<file path="src/rtl/sum_feeder_if.sv">
// Handshake and result bundle between a host/responder and sum_feeder.
interface sum_feeder_if;
   logic       clear;
   logic       load_valid;
   logic [7:0] load_data;
   logic       load_ready;
   logic       start;
   logic       busy;
   logic       go_l;
   logic [7:0] inA;
   logic       done;
   logic [7:0] sum;
   logic [7:0] exp_sum;
   logic       match;
   logic       mismatch;
   logic       timeout;

   // host / responder side
   modport master (
      output clear, load_valid, load_data, start, done, sum,
      input  load_ready, busy, go_l, inA, exp_sum, match, mismatch, timeout
   );

   // feeder side
   modport slave (
      input  clear, load_valid, load_data, start, done, sum,
      output load_ready, busy, go_l, inA, exp_sum, match, mismatch, timeout
   );
endinterface

</file>
<file path="src/rtl/sum_feeder.sv">
// Operand buffer that streams its contents to a summing responder after a
// go pulse, terminates the stream with 0, and checks the returned sum.
module sum_feeder #(
   parameter int DEPTH   = 8,
   parameter int TIMEOUT = 16
) (
   input  logic         clock,
   input  logic         reset,
   sum_feeder_if.slave  bus
);

   localparam int CW = $clog2(DEPTH + 1);
   localparam int IW = (DEPTH > 1) ? $clog2(DEPTH) : 1;
   localparam int TW = $clog2(TIMEOUT + 1);

   localparam logic [2:0] IDLE = 3'd0;
   localparam logic [2:0] GO   = 3'd1;
   localparam logic [2:0] SEND = 3'd2;
   localparam logic [2:0] TERM = 3'd3;
   localparam logic [2:0] WAIT = 3'd4;

   logic [2:0]    state_q, state_d;
   logic [CW-1:0] count_q, count_d;
   logic [CW-1:0] idx_q, idx_d;
   logic [TW-1:0] wcnt_q, wcnt_d;
   logic [7:0]    exp_sum_q, exp_sum_d;
   logic          match_q, match_d;
   logic          mismatch_q, mismatch_d;
   logic          timeout_q, timeout_d;
   logic [7:0]    mem_q [DEPTH];

   logic          load_ready;
   logic          load_xfer;
   logic          start_acc;
   logic          mem_we;

   assign load_ready = (state_q == IDLE) && (count_q < CW'(DEPTH)) && !bus.clear;
   assign load_xfer  = load_ready && bus.load_valid;
   // a load in the same cycle wins over start
   assign start_acc  = (state_q == IDLE) && bus.start && !bus.clear && !load_xfer;

   // next-state, buffer bookkeeping and result evaluation
   always_comb begin
      state_d    = state_q;
      count_d    = count_q;
      idx_d      = idx_q;
      wcnt_d     = wcnt_q;
      exp_sum_d  = exp_sum_q;
      match_d    = match_q;
      mismatch_d = mismatch_q;
      timeout_d  = timeout_q;
      mem_we     = 1'b0;
      case (state_q)
         IDLE: begin
            if (bus.clear) begin
               count_d = '0;
            end else if (load_xfer && (bus.load_data != 8'd0)) begin
               // zero is the terminator: accepted but never stored
               mem_we  = 1'b1;
               count_d = count_q + CW'(1);
            end
            if (start_acc) begin
               match_d    = 1'b0;
               mismatch_d = 1'b0;
               timeout_d  = 1'b0;
               exp_sum_d  = 8'd0;
               idx_d      = '0;
               state_d    = GO;
            end
         end
         GO: begin
            idx_d   = '0;
            state_d = (count_q == '0) ? TERM : SEND;
         end
         SEND: begin
            exp_sum_d = exp_sum_q + mem_q[idx_q[IW-1:0]];
            if (idx_q == count_q - CW'(1)) state_d = TERM;
            else                           idx_d   = idx_q + CW'(1);
         end
         TERM: begin
            wcnt_d  = '0;
            state_d = WAIT;
         end
         WAIT: begin
            if (bus.done) begin
               match_d    = (bus.sum == exp_sum_q);
               mismatch_d = (bus.sum != exp_sum_q);
               state_d    = IDLE;
            end else if (wcnt_q == TW'(TIMEOUT - 1)) begin
               timeout_d = 1'b1;
               state_d   = IDLE;
            end else begin
               wcnt_d = wcnt_q + TW'(1);
            end
         end
         default: state_d = IDLE;
      endcase
   end

   // control and result registers, reset has top priority
   always_ff @(posedge clock) begin
      if (reset) begin
         state_q    <= IDLE;
         count_q    <= '0;
         idx_q      <= '0;
         wcnt_q     <= '0;
         exp_sum_q  <= 8'd0;
         match_q    <= 1'b0;
         mismatch_q <= 1'b0;
         timeout_q  <= 1'b0;
      end else begin
         state_q    <= state_d;
         count_q    <= count_d;
         idx_q      <= idx_d;
         wcnt_q     <= wcnt_d;
         exp_sum_q  <= exp_sum_d;
         match_q    <= match_d;
         mismatch_q <= mismatch_d;
         timeout_q  <= timeout_d;
      end
   end

   // operand storage, contents kept across transactions for replay
   always_ff @(posedge clock) begin
      if (mem_we && !reset) mem_q[count_q[IW-1:0]] <= bus.load_data;
   end

   // stream output: operands only in SEND, zero elsewhere
   always_comb begin
      bus.inA = 8'd0;
      if (state_q == SEND) bus.inA = mem_q[idx_q[IW-1:0]];
   end

   assign bus.load_ready = load_ready;
   assign bus.busy       = (state_q != IDLE);
   assign bus.go_l       = (state_q != GO);
   assign bus.exp_sum    = exp_sum_q;
   assign bus.match      = match_q;
   assign bus.mismatch   = mismatch_q;
   assign bus.timeout    = timeout_q;

endmodule

</file>
<file path="src/flat_wrapper.sv">
// flat-port wrapper written by rule: the top's interface ports become plain ports
module sum_feeder_flat 
#(
   parameter int DEPTH   = 8,
   parameter int TIMEOUT = 16
)
  (clock, reset, bus_clear, bus_load_valid, bus_load_data, bus_start, bus_done, bus_sum, bus_load_ready, bus_busy, bus_go_l, bus_inA, bus_exp_sum, bus_match, bus_mismatch, bus_timeout);
  sum_feeder_if bus_i ();
  input  logic clock;
  input  logic reset;
  input wire logic [$bits(bus_i.clear)-1:0] bus_clear;
  input wire logic [$bits(bus_i.load_valid)-1:0] bus_load_valid;
  input wire logic [$bits(bus_i.load_data)-1:0] bus_load_data;
  input wire logic [$bits(bus_i.start)-1:0] bus_start;
  input wire logic [$bits(bus_i.done)-1:0] bus_done;
  input wire logic [$bits(bus_i.sum)-1:0] bus_sum;
  output wire logic [$bits(bus_i.load_ready)-1:0] bus_load_ready;
  output wire logic [$bits(bus_i.busy)-1:0] bus_busy;
  output wire logic [$bits(bus_i.go_l)-1:0] bus_go_l;
  output wire logic [$bits(bus_i.inA)-1:0] bus_inA;
  output wire logic [$bits(bus_i.exp_sum)-1:0] bus_exp_sum;
  output wire logic [$bits(bus_i.match)-1:0] bus_match;
  output wire logic [$bits(bus_i.mismatch)-1:0] bus_mismatch;
  output wire logic [$bits(bus_i.timeout)-1:0] bus_timeout;
  assign bus_i.clear = bus_clear;
  assign bus_i.load_valid = bus_load_valid;
  assign bus_i.load_data = bus_load_data;
  assign bus_i.start = bus_start;
  assign bus_i.done = bus_done;
  assign bus_i.sum = bus_sum;
  assign bus_load_ready = bus_i.load_ready;
  assign bus_busy = bus_i.busy;
  assign bus_go_l = bus_i.go_l;
  assign bus_inA = bus_i.inA;
  assign bus_exp_sum = bus_i.exp_sum;
  assign bus_match = bus_i.match;
  assign bus_mismatch = bus_i.mismatch;
  assign bus_timeout = bus_i.timeout;
  sum_feeder #(.DEPTH(DEPTH), .TIMEOUT(TIMEOUT)) u_core (.clock(clock), .reset(reset), .bus(bus_i));
endmodule
</file>
<file path="config.mk">
export PLATFORM = asap7
export DESIGN_NAME = sum_feeder_flat
export DESIGN_NICKNAME = d
export VERILOG_FILES = /design/src/rtl/sum_feeder_if.sv /design/src/rtl/sum_feeder.sv /design/src/flat_wrapper.sv
export SDC_FILE = /design/constraint.sdc
export NUM_CORES = 1
export LEC_CHECK = 0
export BUFFER_PORTS_ARGS = -buffer_cell BUFx2_ASAP7_75t_R
export CORE_MARGIN = 2
export CORE_UTILIZATION = 62
export CORNER = BC
export DETAILED_ROUTE_END_ITERATION = 10
export PLACE_DENSITY = 0.84
export SKIP_CTS_REPAIR_TIMING = 1
export SYNTH_ARGS = -nofsm -noshare
export SYNTH_HDL_FRONTEND = slang
export SYNTH_SLANG_ARGS = --single-unit
</file>
<file path="constraint.sdc">
# times in ps, capacitances in fF
create_clock -name clock -period 510 [get_ports clock]
set_input_delay 102 -clock clock [delete_from_list [all_inputs] [get_ports clock]]
set_output_delay 102 -clock clock [all_outputs]
set_load 5 [all_outputs]
</file>
# --- Yosys cells after proc, flatten, opt, wreduce, memory -nomap -nowiden ---
# Memories as Yosys holds them, arrays and structs flattened. A register that Yosys moved wholly into a read port is not among the register bits.
# Index checks and enable logic that the tools add are counted.
totals:
  wordCells: 91
  ramBits: 64
  regBits: 27
  mem_count: 1
mem_list:
  columns: ["memory", "depth", "word_bits", "read_ports", "rd_ports_with_merged_regs", "write_ports", "line", "rtl"]
  rows:
  - ["u_core.mem_q", 8, 8, 1, 1, 1, "sum_feeder.sv:30", "logic [7:0] mem_q [DEPTH];"]
classes:
  magnitude_cmp: 1
  addsub: 5
  n_mux: 32
  eq_ne: 17
  n_reduce_logical: 27
op_table:
  columns: ["operator", "n"]
  rows:
  - ["$mux W3", 6]
  - ["$mux W4", 4]
  - ["$mux W8", 2]
  - ["$pmux W8 S2", 1]
  - ["$pmux W3 S5", 1]
  - ["$pmux W4 S3", 1]
  - ["$reduce_and A3 Y1", 4]
  - ["$mux W1", 11]
  - ["$mux W5", 2]
  - ["$pmux W5 S2", 1]
  - ["$add A4 B1 Y4 const B", 2]
  - ["$add A8 B8 Y8", 1]
  - ["$eq A8 B8 Y1", 1]
  - ["$logic_and A1 B1 Y1", 8]
  - ["$ne A2 B2 Y1 const B", 4]
  - ["$ne A8 B8 Y1", 1]
  - ["$reduce_bool A2 Y1", 4]
  - ["$reduce_bool A8 Y1", 1]
  - ["$eq A3 B2 Y1 const B", 2]
  - ["$ne A2 B1 Y1 const B", 3]
  - ["$pmux W1 S2", 3]
  - ["$reduce_bool A3 Y1", 2]
  - ["$add A5 B1 Y5 const B", 1]
  - ["$eq A5 B4 Y1 const B", 1]
  - ["12 further kinds", 15]

# --- Depth between registers and ports, before layout ---
# Gate-level depths: netlist of run 1.
depth:
  word_depth: 11
  mapped_depth: 14
  ltp_nobuf: 12

# --- Least setup slack after synthesis of run 1 ---
# OpenSTA, ideal clock, no wires.
synth_path:
  path_type: "flip-flop to flip-flop"
  startpoint: "register (tool-made name)"
  endpoint: "register u_core.exp_sum_q[6], in the netlist u_core.bus.exp_sum[6]"
  setup_slack_ps: 200.6
  path_stages_with_launch: 14
  path_buffers: 2
  setup_ps: 12.7
  t_arrival_ps: 296.6
  t_required_ps: 497.3
  cell_sequence: "DFFHQNx1 > BUFx12f > BUFx12f > AND2x4 > AOI21x1 > AOI211x1 > OR3x1 > FAx1 > OA31x2 > OA22x2 > OA31x2 > XNOR2x1 > OA211x2 > AOI211x1"
synth_rtl:
  columns: ["item", "line", "rtl"]
  rows:
  - ["end signal: assignment", "sum_feeder.sv:116", "exp_sum_q <= exp_sum_d;"]
  - ["end: declaration", "sum_feeder.sv:26", "logic [7:0] exp_sum_q, exp_sum_d;"]

==> results of run 1 <==
worst reg2reg max path, delay by kind of cell (launching register included):
kind / cells / stage delay, ps
compound gates: 7 / 148
simple gates: 2 / 73
buf+inv: 1 / 51
flops: 1 / 43
fa+ha+maj: 1 / 31
xor+xnor: 1 / 10
layout make-up:
type	count	area share, %
Multi-Input combinational cell	429	54.06
Inverter	56	3.009
Clock inverter	5	0.6550
Sequential cell	94	33.28
Clock buffer	11	2.177
Tap cell	82	2.903
Timing Repair Buffer	44	3.912
kinds of logic (layout without fill, tap and decap cells):
group	Yosys count	after routing	share of synthesized area, %
XOR/XNOR	19	19	3.882
adder cells (fa/ha/maj)	1	1	0.2588
AND/OR/NAND/NOR	248	248	28.58
buffers and inverters	103	116	8.782
AO/OA/AOI/OAI	161	161	23.74
flip-flops	94	94	34.76
worst paths after layout:
kind	start	to	slack, ps	cells past startpoint
setup reg to reg	flip-flop	u_core.bus.exp_sum[6]	142	12
setup / recovery	flip-flop	bus_inA[2]	115	6
hold reg to reg	u_core.mem_q[1][7]	u_core.mem_q[1][7]	45	2
hold / removal	u_core.mem_q[1][7]	u_core.mem_q[1][7]	45	2
metrics by stage:
step | area, um^2 | setup WS (ps) | util [%] | total power (uW) | std cells
CTS | 82.36 | 118.1 | 66.56 | 1060 | 721
global route | 82.36 | 106.4 | 66.56 | 1089 | 721
global placement | 80.03 | 153.6 | 64.68 | 850.6 | 705
floorplan | 78.86 | 200.6 | - | 828.9 | 626
finish | 82.36 | 114.6 | 66.56 | 1059 | 721
detailed placement | 80.03 | 146.7 | 64.68 | 856.6 | 705
power by group through the flow:
stage	Combinational [uW]	Sequential [uW]	Clock [uW]
CTS	466	380	214
global route	484	383	222
detailed placement	465	392	0
finish	466	380	213
global placement	459	392	0
floorplan	447	382	0
layout by cell type, fill, tap and decap left out, drive strengths merged, types with 2 or more instances in the layout:
| cell type | n |
|---|---|
| OR4 | 7 |
| OR3 | 39 |
| NOR2 | 29 |
| XNOR2 | 10 |
| AND3 | 16 |
| XOR2 | 9 |
| AOI22 | 2 |
| AOI211 | 3 |
| AND2 | 24 |
| AO33 | 4 |
| NAND2 | 111 |
| OAI21 | 6 |
| BUF | 55 |
| AO211 | 3 |
| AOI21 | 11 |
| OA31 | 5 |
| AO221 | 2 |
| AO21 | 12 |
| OR2 | 9 |
| INV | 61 |
| OA22 | 3 |
| OA211 | 26 |
| OA21 | 81 |
| OR5 | 2 |
| AND4 | 7 |
| DFFHQN | 94 |
| NAND3 | 2 |
metal layers:
metal | routed length, um | part of all wire, %
M2 | 575 | 39
M3 | 704 | 48
M4 | 149 | 10
M5 | 36 | 2.5
M6 | 0 | 0
M7 | 0 | 0
state kept, by name (all words and copies together) (netlist names), named ones only:
signal,count
u_core.mem_q,64
u_core.bus.exp_sum,8
u_core.wcnt_q,5
u_core.count_q,4
u_core.idx_q,4
u_core.state_q,3
u_core.bus.match,1
u_core.bus.mismatch,1
u_core.bus.timeout,1
==> impl_metrics.py, run 1 <==
metrics = {
    "run_status": {
        "status": "complete, no violations",
    },
    "logic_synthesis": {
        "synth_largest_area_cell": "DFFHQNx1",
        "seq_area_frac_synth_pct": 34.76,
        "syn_inst": 626,
        "syn_area_um2": 78.86,
        "synth_seq_cells": 94,
        "async_flop_share_pct": 0,
        "synth.distinct_cells": 43,
        "synth_area_leaders": "DFFHQNx1 35%, NAND2x1 12%, OA21x2 10%",
        "yosysWarnings": 1,
        "syn-num-nets": 649,
        "yosysMostFrequentCell": "NAND2x1",
        "ys_top_cells_by_count": "110 x NAND2x1, 94 x DFFHQNx1, 81 x OA21x2",
        "synth.avg_cell_area_um2": 0.1260,
        "yosys.area.top_type_share_pct": 34.76,
        "synth_flop_cell": "DFFHQNx1",
    },
    "floorplan": {
        "die_y_um": 15.28,
        "core_um2": 123.7,
        "io_pins": 44,
        "die_area_um2": 233.4,
        "die_w_um": 15.28,
        "num_rows": 41,
        "start_util_pct": 63.73,
    },
    "setup_path": {
        "slowest_delay_ps": 70,
        "cp.required_ps": 408,
        "crit_path_end_kind": "primary output",
        "startpoint_type": "flip-flop",
        "crit_top_cell": "NOR2x1",
        "crit_path_max_fanout": 13,
        "path_buf_inv": 2,
        "cpLargestDelayFamily": "flip-flops",
        "cp_slowest_cell": "DFFHQNx1",
        "cp_data_arrival_time_ps": 293,
        "path_class": "reg -> out",
        "cp_cell_sequence": "INVx1, AND2x2, AO33x2, NOR2x1, NOR2x1, BUFx2",
    },
    "cts": {
        "clk-insertion-delay-late_ps": 51,
        "clock_sinks": 94,
        "clock_tree.root_cell": "BUFx4",
        "htree_levels": 3,
        "clk_pin_slew_worst_paths_ps": 24,
        "cts_tree": "done",
        "cts_buffers": 9,
        "cts.path.max_buffers": 2,
    },
    "pwr": {
        "pwr-share-comb_pct": 44.0,
        "swShare_pct": 36.79,
        "peakVddDrop_mv": 7.670,
        "power_density_nw_per_um2": 12850,
        "p_leak_uw": 0.05601,
        "intPower_uw": 669.1,
        "power.share.clock_pct": 20.1,
        "total_switching_power_uw": 389.4,
        "pwr-share-seq_pct": 35.9,
    },
    "final_layout": {
        "multiInputGateArea_um2": 44.53,
        "fin_nets": 657,
        "drive_gt1_share_pct": 37.40,
        "regArea_um2": 27.41,
        "nFillCells": 624,
        "diodes": 0,
        "syn2layout_area_growth_pct": 4.437,
    },
    "timing": {
        "clock_skew_ps": 4.205,
        "timing.hold.ws_ps": 45.39,
        "hold_viol": 0,
        "tightestPinTransition_ps": 124.8,
        "tns_ps": 0,
        "rsz0062_at_grt": "no",
        "slew_violations": 0,
        "fmax_mhz": 2529,
        "setup-violations-final": 0,
        "slew_headroom_pct": 60.99,
        "finalCritPeriodShare_pct": 77.54,
        "min_period_ps": 395.4,
    },
    "routing": {
        "drt-total-wl_um": 1465,
        "drc": 0,
        "postRouteAntennaNets": 0,
        "wl_per_cell_um": 2.032,
        "vias": 5317,
        "via_per_inst": 7.374,
        "drt-initial-drc-count": 142,
        "dr.pass1.iters": 4,
    },
    "grt": {
        "busiest_layer": "M2",
        "grt_pass1_vias": 4808,
        "use_m3_pct": 15.50,
        "grt_pass1_wl_um": 2345,
        "grtUsagem2_pct": 17.87,
        "grt_overflow_total": 0,
        "grt_max_degree": 55,
        "grtUsagem4_pct": 1.810,
        "grt_use_total_pct": 7.715,
    },
    "place": {
        "io_buffer_count": 43,
        "place_congestion": 0.5881,
        "hpwl_um": 1056,
    },
    "worst_hold_path": {
        "min-delay-path-class": "reg -> reg",
    },
    "flow_run": {
        "cap_violations": 0,
    },
}
Power figures use the tool's default switching activity.
==> run 2, diff against run 1 <==
Settings changed: CORE_UTILIZATION 62 to 55, PLACE_DENSITY 0.84 to 0.8.
Clock period 510 ps to 318 ps, I/O delays scaled along.
==> run 2 against run 1 <==
Clock-buffer cell count stayed put; sequential share of layout area is 0.61 points lower; non-clock buffer count is 18 higher; global-route usage decreased by 0.72 points; utilization decreased by 5.7 points; die area up 9.3%; largest power group unchanged.
==> impl_metrics.py, run 2 (synthesized netlist as in run 1, its figures left out) <==
metrics = {
    "pwr": {
        "intPower_uw": 1052,
        "p_leak_uw": 0.05849,
        "finalPower_uw": 1668,
        "power_density_nw_per_um2": 19880,
        "peakVddDrop_mv": 4.705,
        "pwr-share-seq_pct": 36.3,
        "total_switching_power_uw": 616.3,
        "swShare_pct": 36.94,
        "power.share.clock_pct": 17.7,
        "pwr-share-comb_pct": 45.9,
    },
    "timing": {
        "clock_skew_ps": 3.037,
        "timing.hold.ws_ps": 36.09,
        "slew_violations": 0,
        "worst_slack_ps": 2.628,
        "fmax_mhz": 3171,
        "rsz0062_at_grt": "no",
        "setup-violations-final": 0,
        "hold_viol": 0,
        "slew_headroom_pct": 75.76,
        "finalCritPeriodShare_pct": 99.17,
        "min_period_ps": 315.4,
        "tightestPinTransition_ps": 77.56,
    },
    "routing": {
        "via_per_inst": 7.194,
        "vias": 5345,
        "dr.pass1.iters": 3,
        "wl_per_cell_um": 2.020,
        "drt-total-wl_um": 1501,
        "postRouteAntennaNets": 0,
        "drc": 0,
        "drt-initial-drc-count": 149,
        "wl_m2_um": 634,
        "wl_m3_um": 723,
        "dr_wl_m4_um": 119,
    },
    "floorplan": {
        "die_w_um": 15.97,
        "num_rows": 43,
        "die_area_um2": 255.2,
        "die_y_um": 15.97,
        "core_um2": 137.9,
        "io_pins": 44,
        "start_util_pct": 57.18,
    },
    "grt": {
        "grt_overflow_total": 0,
        "grt_pass1_vias": 4795,
        "grt_max_degree": 33,
        "grt_pass1_wl_um": 2361,
        "grt_use_total_pct": 6.990,
    },
    "final_layout": {
        "fin_nets": 675,
        "final_common_cell": "NAND2x1",
        "syn2layout_area_growth_pct": 6.379,
        "final_cells": 743,
        "drive_gt1_share_pct": 39.12,
        "largest_register_ffs": 64,
        "nFillCells": 688,
        "final_cell_mix": "110 x NAND2x1, 94 x DFFHQNx1, 81 x OA21x2",
        "diodes": 0,
    },
    "cts": {
        "clock_tree.root_cell": "BUFx4",
        "htree_levels": 3,
        "clk-insertion-delay-late_ps": 50,
        "cts_buffers": 9,
        "cts_tree": "done",
        "clk_pin_slew_worst_paths_ps": 22,
        "clock_sinks": 94,
        "cts.path.max_buffers": 2,
    },
    "setup_path": {
        "cp.required_ps": 254,
        "startpoint_type": "flip-flop",
        "crit_path_max_fanout": 32,
        "cp_data_arrival_time_ps": 252,
        "reg2reg_depth": 13,
        "crit_path_end_kind": "primary output",
        "path_class": "reg -> out",
    },
    "run_status": {
        "status": "complete, no violations",
    },
    "worst_hold_path": {
        "min-delay-path-class": "in -> reg",
        "worstHoldPathCells": 2,
    },
    "flow_run": {
        "cap_violations": 0,
    },
    "place": {
        "hpwl_um": 1107,
        "placed_cells": 727,
        "dp_slack_ps": 16.13,
        "io_buffer_count": 43,
        "place_congestion": 0.5840,
    },
}
run 2: changes by cell type in the layout (fill, tap and decap cells not counted), sizes merged:
cell / delta
BUF: +18
run 2: final timing paths:
| path | slack [ps] | end | startpoint |
|---|---|---|---|
| max reg2reg | 13 | u_core.bus.exp_sum[6] | flip-flop |
| min | 36 | u_core.mem_q[3][5] | bus_load_data[5] |
| max | 3 | bus_inA[5] | flip-flop |
| min reg2reg | 45 | u_core.mem_q[7][3] | u_core.mem_q[7][3] |
run 2: power by group through the flow:
stage	registers, uW	logic [uW]	clock network, uW
6_report	606	766	296
5_1_grt	610	795	311
4_1_cts	606	762	298
3_5_place_dp	625	760	0
3_3_place_gp	624	753	0
2_1_floorplan	613	717	0
run 2: final cells by class:
class                   count  area, um^2  area share [%]
multi-input cells         429       44.53           53.08
flip-flops and latches     94       27.41           32.67
repair buffers             62       5.030           5.996
well taps                  86       2.508           2.989
inverters                  56       2.479           2.954
clock buffers              11       1.473           1.755
clock inverters             5      0.4666          0.5561
run 2: worst max-delay path: stages (launching register included):
cell	delay, ps
DFFHQNx1	41
BUFx6f	19
BUFx10	22
NAND2x1	8
OA211x2	26
OR3x1	32
AND3x1	18
BUFx2	19
run 2: stage by stage:
stage	TNS, ps	util (%)	instance area (um^2)
final	0	60.82	83.89
after global routing	0	60.82	83.89
after CTS	-5.583	60.74	83.78
after detailed placement	0	59.33	81.84
after global placement	0	59.33	81.84
after floorplan	0	-	78.86
run 2: routing by layer:
metal	share of wire, %	vias to the layer above	GRT usage [%]
M7	0	-	0
M6	0	0	0
M5	1.6	0	1.712
M4	7.9	24	1.871
M3	48	232	13.86
M2	42	2945	16.41
M1	-	2144	-
